## config.mk

```make
export PLATFORM = asap7
export DESIGN_NAME = id_stage_pipelined
export DESIGN_NICKNAME = d
export VERILOG_FILES = /design/src/rtl/id_stage_pipelined_pkg.sv /design/src/rtl/id_stage_pipelined_reg_file_bypass.sv /design/src/rtl/id_stage_pipelined.sv
export SDC_FILE = /design/constraint.sdc
export NUM_CORES = 2
export LEC_CHECK = 0
export ABC_CLOCK_PERIOD_IN_PS = 3710
export BUFFER_PORTS_ARGS = -buffer_cell BUFx2_ASAP7_75t_R
export CORE_MARGIN = 1
export CORE_UTILIZATION = 57
export CORNER = WC
export CTS_BUF_LIST = BUFx4_ASAP7_75t_R BUFx8_ASAP7_75t_R
export CTS_CLUSTER_DIAMETER = 20
export DETAILED_ROUTE_END_ITERATION = 7
export PLACE_DENSITY = 0.8
export SYNTH_ARGS = -nofsm -noshare
export SYNTH_HDL_FRONTEND = slang
export SYNTH_SLANG_ARGS = --single-unit
```

## constraint.sdc

```tcl
# times in ps, capacitances in fF
create_clock -name clk -period 3710 [get_ports clk]
set_clock_uncertainty 5 [all_clocks]
set_input_delay 927.5 -clock clk [delete_from_list [all_inputs] [get_ports clk]]
set_output_delay 927.5 -clock clk [all_outputs]
set_load 10 [all_outputs]
```

## src/rtl/id_stage_pipelined_pkg.sv

```systemverilog
// Shared decode constants for the ID stage: field positions, opcodes, ALU commands,
// condition codes and the condition-check helper.
package id_stage_pipelined_pkg;

  localparam int INSTR_W    = 32;
  localparam int FIELD_W    = 4;
  localparam int COND_LSB   = 28;
  localparam int MODE_LSB   = 26;
  localparam int I_BIT      = 25;
  localparam int OPCODE_LSB = 21;
  localparam int S_BIT      = 20;
  localparam int RN_LSB     = 16;
  localparam int RD_LSB     = 12;
  localparam int RM_LSB     = 0;

  typedef enum logic [1:0] {
    MODE_ARITH  = 2'b00,
    MODE_MEM    = 2'b01,
    MODE_BRANCH = 2'b10,
    MODE_RSVD   = 2'b11
  } mode_e;

  localparam logic [3:0] OP_AND = 4'b0000;
  localparam logic [3:0] OP_EOR = 4'b0001;
  localparam logic [3:0] OP_SUB = 4'b0010;
  localparam logic [3:0] OP_ADD = 4'b0100;
  localparam logic [3:0] OP_ADC = 4'b0101;
  localparam logic [3:0] OP_SBC = 4'b0110;
  localparam logic [3:0] OP_TST = 4'b1000;
  localparam logic [3:0] OP_CMP = 4'b1010;
  localparam logic [3:0] OP_ORR = 4'b1100;
  localparam logic [3:0] OP_MOV = 4'b1101;
  localparam logic [3:0] OP_MVN = 4'b1111;

  localparam logic [3:0] EXE_CMD_NOP = 4'b0000;
  localparam logic [3:0] EXE_CMD_MOV = 4'b0001;
  localparam logic [3:0] EXE_CMD_ADD = 4'b0010;
  localparam logic [3:0] EXE_CMD_ADC = 4'b0011;
  localparam logic [3:0] EXE_CMD_SUB = 4'b0100;
  localparam logic [3:0] EXE_CMD_SBC = 4'b0101;
  localparam logic [3:0] EXE_CMD_AND = 4'b0110;
  localparam logic [3:0] EXE_CMD_ORR = 4'b0111;
  localparam logic [3:0] EXE_CMD_EOR = 4'b1000;
  localparam logic [3:0] EXE_CMD_MVN = 4'b1001;

  localparam logic [3:0] COND_EQ = 4'b0000;
  localparam logic [3:0] COND_NE = 4'b0001;
  localparam logic [3:0] COND_CS = 4'b0010;
  localparam logic [3:0] COND_CC = 4'b0011;
  localparam logic [3:0] COND_MI = 4'b0100;
  localparam logic [3:0] COND_PL = 4'b0101;
  localparam logic [3:0] COND_VS = 4'b0110;
  localparam logic [3:0] COND_VC = 4'b0111;
  localparam logic [3:0] COND_HI = 4'b1000;
  localparam logic [3:0] COND_LS = 4'b1001;
  localparam logic [3:0] COND_GE = 4'b1010;
  localparam logic [3:0] COND_LT = 4'b1011;
  localparam logic [3:0] COND_GT = 4'b1100;
  localparam logic [3:0] COND_LE = 4'b1101;
  localparam logic [3:0] COND_AL = 4'b1110;
  localparam logic [3:0] COND_NV = 4'b1111;

  typedef struct packed {
    logic [3:0] exe_cmd;
    logic       mem_r;
    logic       mem_w;
    logic       wb_en;
    logic       b;
    logic       s;
  } ctrl_t;

  // nzcv = {N, Z, C, V}; NV never executes
  function automatic logic cond_check(input logic [3:0] cond, input logic [3:0] nzcv);
    logic n, z, c, v, ok;
    {n, z, c, v} = nzcv;
    case (cond)
      COND_EQ: ok = z;
      COND_NE: ok = ~z;
      COND_CS: ok = c;
      COND_CC: ok = ~c;
      COND_MI: ok = n;
      COND_PL: ok = ~n;
      COND_VS: ok = v;
      COND_VC: ok = ~v;
      COND_HI: ok = c & ~z;
      COND_LS: ok = ~c | z;
      COND_GE: ok = (n == v);
      COND_LT: ok = (n != v);
      COND_GT: ok = ~z & (n == v);
      COND_LE: ok = z | (n != v);
      COND_AL: ok = 1'b1;
      default: ok = 1'b0;
    endcase
    return ok;
  endfunction

endpackage

```

## src/rtl/id_stage_pipelined_reg_file_bypass.sv

```systemverilog
// Register file, 2 combinational read ports and 1 write port, with optional
// same-cycle write-through to the read ports.
module reg_file_bypass
  import id_stage_pipelined_pkg::*;
#(
  parameter int DATA_W  = 32,
  parameter int REG_CNT = 16,
  parameter int WB_BYP  = 1,
  localparam int AW     = $clog2(REG_CNT)
) (
  input  logic                         clk,
  input  logic                         rst,
  input  logic                         we,
  input  logic [AW-1:0]                waddr,
  input  logic [DATA_W-1:0]            wdata,
  input  logic [1:0][FIELD_W-1:0]      raddr,
  output logic [1:0][DATA_W-1:0]       rdata
);

  logic [DATA_W-1:0] regs [REG_CNT];

  always_ff @(posedge clk or posedge rst) begin
    if (rst) begin
      for (int r = 0; r < REG_CNT; r++) regs[r] <= '0;
    end else if (we && int'(waddr) < REG_CNT) begin
      regs[waddr] <= wdata;
    end
  end

  // Read addresses come straight from 4-bit instruction fields, so they may exceed REG_CNT
  always_comb begin
    rdata = '0;
    for (int p = 0; p < 2; p++) begin
      if (int'(raddr[p]) < REG_CNT) begin
        if (WB_BYP != 0 && we && FIELD_W'(waddr) == raddr[p])
          rdata[p] = wdata;
        else
          rdata[p] = regs[AW'(raddr[p])];
      end
    end
  end

endmodule

```

## src/rtl/id_stage_pipelined.sv

```systemverilog
// Decode stage with built-in ID/EXE register: field split, control decode,
// condition check, register read and RAW hazard detection.
module id_stage_pipelined
  import id_stage_pipelined_pkg::*;
#(
  parameter int DATA_W  = 32,
  parameter int REG_CNT = 16,
  parameter int FWD_EN  = 0,
  parameter int WB_BYP  = 1,
  localparam int REG_AW = $clog2(REG_CNT)
) (
  input  logic              clk,
  input  logic              rst,
  input  logic              flush,
  input  logic              instr_vld,
  input  logic [31:0]       instr_in,
  input  logic [DATA_W-1:0] pc_in,
  input  logic [3:0]        status_in,
  input  logic              wb_en,
  input  logic [REG_AW-1:0] wb_dest,
  input  logic [DATA_W-1:0] wb_value,
  input  logic              exe_wb_en,
  input  logic              exe_mem_r,
  input  logic [REG_AW-1:0] exe_dest,
  input  logic              mem_wb_en,
  input  logic [REG_AW-1:0] mem_dest,
  output logic              stall_out,
  output logic              q_vld,
  output logic [DATA_W-1:0] q_pc,
  output logic [DATA_W-1:0] q_val_rn,
  output logic [DATA_W-1:0] q_val_rm,
  output logic [3:0]        q_exe_cmd,
  output logic              q_mem_r,
  output logic              q_mem_w,
  output logic              q_wb_en,
  output logic              q_b,
  output logic              q_s,
  output logic              q_i,
  output logic [REG_AW-1:0] q_dest,
  output logic [REG_AW-1:0] q_src1,
  output logic [REG_AW-1:0] q_src2,
  output logic [11:0]       q_shift_op,
  output logic [23:0]       q_imm24
);

  logic [FIELD_W-1:0] cond, opcode, rn, rd, rm, src2;
  mode_e              mode;
  logic               i_bit, s_bit;
  ctrl_t              ctrl;
  logic               cond_ok, use_rn, two_src;
  logic               exe_match, mem_match, hz, bubble;

  logic [1:0][FIELD_W-1:0] rf_raddr;
  logic [1:0][DATA_W-1:0]  rf_rdata;

  assign cond   = instr_in[COND_LSB +: 4];
  assign mode   = mode_e'(instr_in[MODE_LSB +: 2]);
  assign i_bit  = instr_in[I_BIT];
  assign opcode = instr_in[OPCODE_LSB +: 4];
  assign s_bit  = instr_in[S_BIT];
  assign rn     = instr_in[RN_LSB +: 4];
  assign rd     = instr_in[RD_LSB +: 4];
  assign rm     = instr_in[RM_LSB +: 4];

  // In memory mode the S bit is the load/store selector, not a flag update
  always_comb begin
    ctrl = '0;
    case (mode)
      MODE_ARITH: begin
        ctrl.s     = s_bit;
        ctrl.wb_en = 1'b1;
        case (opcode)
          OP_MOV:  ctrl.exe_cmd = EXE_CMD_MOV;
          OP_MVN:  ctrl.exe_cmd = EXE_CMD_MVN;
          OP_ADD:  ctrl.exe_cmd = EXE_CMD_ADD;
          OP_ADC:  ctrl.exe_cmd = EXE_CMD_ADC;
          OP_SUB:  ctrl.exe_cmd = EXE_CMD_SUB;
          OP_SBC:  ctrl.exe_cmd = EXE_CMD_SBC;
          OP_AND:  ctrl.exe_cmd = EXE_CMD_AND;
          OP_ORR:  ctrl.exe_cmd = EXE_CMD_ORR;
          OP_EOR:  ctrl.exe_cmd = EXE_CMD_EOR;
          OP_CMP: begin
            ctrl.exe_cmd = EXE_CMD_SUB;
            ctrl.wb_en   = 1'b0;
          end
          OP_TST: begin
            ctrl.exe_cmd = EXE_CMD_AND;
            ctrl.wb_en   = 1'b0;
          end
          default: ctrl.wb_en = 1'b0;
        endcase
      end
      MODE_MEM: begin
        ctrl.exe_cmd = EXE_CMD_ADD;
        ctrl.mem_r   = s_bit;
        ctrl.wb_en   = s_bit;
        ctrl.mem_w   = ~s_bit;
      end
      MODE_BRANCH: ctrl.b = 1'b1;
      default: ;
    endcase
  end

  assign cond_ok = cond_check(cond, status_in);
  assign src2    = ctrl.mem_w ? rd : rm;
  assign two_src = ~i_bit | ctrl.mem_w;
  assign use_rn  = ~ctrl.b & (opcode != OP_MOV) & (opcode != OP_MVN);

  always_comb begin
    exe_match = (use_rn && rn == FIELD_W'(exe_dest)) || (two_src && src2 == FIELD_W'(exe_dest));
    mem_match = (use_rn && rn == FIELD_W'(mem_dest)) || (two_src && src2 == FIELD_W'(mem_dest));
    if (FWD_EN != 0)
      hz = instr_vld && exe_mem_r && exe_match;
    else
      hz = instr_vld && ((exe_wb_en && exe_match) || (mem_wb_en && mem_match));
  end

  assign stall_out = hz & ~flush;
  assign bubble    = flush | hz | ~instr_vld;

  assign rf_raddr[0] = rn;
  assign rf_raddr[1] = src2;

  reg_file_bypass #(
    .DATA_W  (DATA_W),
    .REG_CNT (REG_CNT),
    .WB_BYP  (WB_BYP)
  ) u_rf (
    .clk   (clk),
    .rst   (rst),
    .we    (wb_en),
    .waddr (wb_dest),
    .wdata (wb_value),
    .raddr (rf_raddr),
    .rdata (rf_rdata)
  );

  // Next ID/EXE contents; a bubble clears the whole slot, not just the controls
  logic              d_vld, d_i;
  ctrl_t             d_ctrl, q_ctrl;
  logic [DATA_W-1:0] d_pc, d_rn, d_rm;
  logic [REG_AW-1:0] d_dest, d_src1, d_src2;
  logic [11:0]       d_shift;
  logic [23:0]       d_imm;

  always_comb begin
    d_vld   = 1'b0;
    d_i     = 1'b0;
    d_ctrl  = '0;
    d_pc    = '0;
    d_rn    = '0;
    d_rm    = '0;
    d_dest  = '0;
    d_src1  = '0;
    d_src2  = '0;
    d_shift = '0;
    d_imm   = '0;
    if (!bubble) begin
      d_vld   = 1'b1;
      d_i     = i_bit;
      d_ctrl  = cond_ok ? ctrl : '0;
      d_pc    = pc_in;
      d_rn    = rf_rdata[0];
      d_rm    = rf_rdata[1];
      d_dest  = REG_AW'(rd);
      d_src1  = REG_AW'(rn);
      d_src2  = REG_AW'(src2);
      d_shift = instr_in[11:0];
      d_imm   = instr_in[23:0];
    end
  end

  always_ff @(posedge clk or posedge rst) begin
    if (rst) begin
      q_vld      <= 1'b0;
      q_i        <= 1'b0;
      q_ctrl     <= '0;
      q_pc       <= '0;
      q_val_rn   <= '0;
      q_val_rm   <= '0;
      q_dest     <= '0;
      q_src1     <= '0;
      q_src2     <= '0;
      q_shift_op <= '0;
      q_imm24    <= '0;
    end else begin
      q_vld      <= d_vld;
      q_i        <= d_i;
      q_ctrl     <= d_ctrl;
      q_pc       <= d_pc;
      q_val_rn   <= d_rn;
      q_val_rm   <= d_rm;
      q_dest     <= d_dest;
      q_src1     <= d_src1;
      q_src2     <= d_src2;
      q_shift_op <= d_shift;
      q_imm24    <= d_imm;
    end
  end

  assign q_exe_cmd = q_ctrl.exe_cmd;
  assign q_mem_r   = q_ctrl.mem_r;
  assign q_mem_w   = q_ctrl.mem_w;
  assign q_wb_en   = q_ctrl.wb_en;
  assign q_b       = q_ctrl.b;
  assign q_s       = q_ctrl.s;

endmodule

```

==> out/qor.yml <==
drt-pass1-iter-count: 5
cts_max_level: 3
power_share_of_the_clock_group: 0.272
fmaxAchievable_mhz: 363
grt_remaining_overflow: 0
finish.utilization: 0.614
synth_cell_type_count: 40
multiInputGateArea_um2: 308
clock_tree.buffer_depth: 3
grtUsageTotal: 0.162
dpl.hpwl_um: 10000
grt_pass1_wl_um: 24900
netlist_area_um2: 619
postCtsSetupBuffers: 0
area.sequential_um2: 245
initialDrtViolationCount: 1580
effective_utilization_at_floorplan: 0.576
final_count_of_negative_setup_slack_endpoints: 0
final_hold_viol_count: 0
reported_net_switching_power_mw: 0.169
reg2reg_setup_slack_ps: 3291
cts_inserted_buffers: 81
netlist.area_leader.share: 0.396
status: "finished, final reports clean"
postRouteWirelength_um: 17000
worst_setup_path_endpoint: "stall_out"
die_w_um: 34.9
worst_r2r_path_depth: 6
crit_arrival_ps: 1820
die-height_um: 34.9
io_pins: 276
antenna_cells_inserted: 0
fillers: 5368
holdBufCountCts: 0
post_layout_nonfiller_instances: 5613
max-cap-violations: 0
rr_endpoint: "q_val_rm[25]"
cts_resized: 0
drt.antenna.violating_nets: 0
timing.hold.worst.class: "flip-flop to flip-flop"
min_period_over_period: 0.742
internal-power_mw: 0.351
root_buffer: "BUFx8_ASAP7_75t_R"
power_leakage_nw: 6000
p_r_area_growth_vs_syn_pct: 6.54
worst_setup_path_end_kind: "primary output"
number_of_vias_in_the_routed_layout: 49317
maxSlewViolCount: 0
cts_tree: "built"
yosysMostFrequentCell: "NAND2x1_ASAP7_75t_R"
route.detailed.vias_per_inst: 8.79
cellPowerDensity_mw_per_mm2: 798
path_max_fanout: 67
drc_errors: 0
yosys_most_used_dff: "DFFASRHQNx1_ASAP7_75t_R"
comb_power_frac: 0.318
place.port_buffers: 274
coreArea_mm2: 0.00107
timing.final.crit_period_ps: 2753
clk_pin_slew_worst_paths_ps: 21
average_size_of_a_mapped_cell_um2: 0.130
flip_flop_and_latch_count_after_synthesis: 647
vias_in_the_first_global_route: 42125
globalplace.congestion: 0.598
critical_path.reg2reg.startpoint: "u_rf.regs[473]"
core.rowCount: 121
routed_wl_per_cell_um: 3.03
ys_seq_area_frac: 0.396
timing.slew.headroom: 0.0247
die_area_mm2: 0.00122
commonest_cells_in_the_netlist: "NAND2x1_ASAP7_75t_R (879), DFFASRHQNx1_ASAP7_75t_R (647), OA21x2_ASAP7_75t_R (550), BUFx2_ASAP7_75t_R (528), OA211x2_ASAP7_75t_R (515)"
drive_gt1_frac: 0.324
critical_path.startpoint_type: "input port"
timing_worst_slew_pin_value_ps: 312
grt_start_max_net_pins: 87
netlist.top_cell.by_area: "DFFASRHQNx1_ASAP7_75t_R"
nets: 5370
power.ir.vdd_worst_uv: 634
clock_latency_ps: 136
crit_path_start: "instr_in[12]"
synthTopCellsByArea: "DFFASRHQNx1_ASAP7_75t_R (40%), NAND2x1_ASAP7_75t_R (12%), OA211x2_ASAP7_75t_R (9.7%)"
seqPwrFrac: 0.409
setup-tns-final_ps: 0
post_synthesis_async_set_or_reset_flop_share: 1.00
sw_frac_of_total: 0.322
synthesis.instances: 4748
numClockSinks: 647
grt_setup_unrepaired: "no"
dpl.cell_count: 5470
timing.critical_path.required_ps: 2778
synth-warning-count: 1
worstSetupPathType: "input port to primary output"
==> state kept, by name, summed over array words and instances, names as in the netlist <==
register   count
u_rf.regs    512
q_pc          32
q_val_rm      32
q_val_rn      32
q_imm24       24
q_exe_cmd      4
q_src2         4
q_b            1
q_i            1
q_mem_r        1
q_mem_w        1
q_s            1
q_vld          1
q_wb_en        1
==> layout by cell type, fill, tap and decap left out, types with 23 or more instances in the layout <==
master,netlist,layout
AND2x2_ASAP7_75t_R,68,68
AND3x1_ASAP7_75t_R,366,366
AO21x1_ASAP7_75t_R,104,104
AO32x1_ASAP7_75t_R,65,65
AOI211x1_ASAP7_75t_R,34,34
AOI21x1_ASAP7_75t_R,65,65
BUFx2_ASAP7_75t_R,528,308
BUFx3_ASAP7_75t_R,26,27
BUFx5_ASAP7_75t_R,0,23
BUFx8_ASAP7_75t_R,0,107
DFFASRHQNx1_ASAP7_75t_R,647,647
INVx1_ASAP7_75t_R,423,417
NAND2x1_ASAP7_75t_R,879,879
OA211x2_ASAP7_75t_R,515,515
OA21x2_ASAP7_75t_R,550,550
OA33x2_ASAP7_75t_R,33,33
OAI21x1_ASAP7_75t_R,33,33
OR3x1_ASAP7_75t_R,235,235
OR5x1_ASAP7_75t_R,69,69
TIEHIx1_ASAP7_75t_R,1,647
==> kinds of logic (layout without fill, tap and decap cells) <==
group                     after synthesis  after routing  share of synthesized area
buffers and inverters                1019            935                      0.106
xor gates and xnor gates               23             23                    0.00601
AOI/OAI and AO/OA                    1405           1405                      0.253
other                                   1            647                  0.0000707
DFF                                   647            647                      0.396
and+or+nand+nor                      1653           1653                      0.238
==> per-layer routing <==
layer | vias up | share of wire | routed length, µm | track usage
M7 | - | 0.00082 | 14 | 0.00118
M6 | 4 | 0.0021 | 35 | 0
M5 | 37 | 0.026 | 449 | 0.0291
M4 | 521 | 0.21 | 3620 | 0.0631
M3 | 5572 | 0.47 | 8010 | 0.320
M2 | 26501 | 0.29 | 4890 | 0.384
M1 | 16682 | - | - | -
==> power groups by stage <==
| stage | Clock (mW) | Sequential, mW | Combinational [mW] |
|---|---|---|---|
| floorplan | 0 | 0.217 | 0.151 |
| global placement | 0 | 0.217 | 0.162 |
| detailed placement | 0 | 0.217 | 0.164 |
| CTS | 0.142 | 0.215 | 0.165 |
| global route | 0.149 | 0.217 | 0.174 |
| finish | 0.143 | 0.215 | 0.168 |
==> worst min-delay path by stage <==
stage              startpoint        endpoint  slack, ps  cells past startpoint
4_1_cts        u_rf.regs[484]  u_rf.regs[484]         98                      2
6_report       u_rf.regs[484]  u_rf.regs[484]         98                      2
3_3_place_gp   u_rf.regs[238]  u_rf.regs[238]         98                      2
5_1_grt        u_rf.regs[484]  u_rf.regs[484]        101                      2
2_1_floorplan  u_rf.regs[224]  u_rf.regs[224]         95                      2
3_5_place_dp   u_rf.regs[506]  u_rf.regs[506]         97                      2
==> final cells by class <==
class / count / share of cell area
tap: 303 / 0.0134
sequential: 647 / 0.372
multi-input combinational: 3081 / 0.467
tie: 647 / 0.0429
timing repair buffer: 367 / 0.0438
clock buffer: 125 / 0.0309
clock inverter: 18 / 0.00170
inverter: 425 / 0.0286
==> per-stage QoR <==
step / total power, mW / worst slack [ps] / instance area [µm²] / hold slack (ps)
CTS: 0.522 / 989 / 659 / 98.3
global placement: 0.379 / 990 / 638 / 97.6
finish: 0.526 / 957 / 659 / 97.6
detailed placement: 0.382 / 992 / 638 / 97.4
global route: 0.539 / 958 / 659 / 101
floorplan: 0.368 / 1196 / 647 / 95.4
==> critical path: stages <==
cell	delay, ps
BUFx8_ASAP7_75t_R	66
INVx3_ASAP7_75t_R	102
OR4x2_ASAP7_75t_R	168
NAND2x2_ASAP7_75t_R	165
XOR2x2_ASAP7_75t_R	66
OR5x1_ASAP7_75t_R	80
AND2x2_ASAP7_75t_R	108
NOR2x1_ASAP7_75t_R	39
BUFx2_ASAP7_75t_R	70
(Power assumes the default switching activity.)
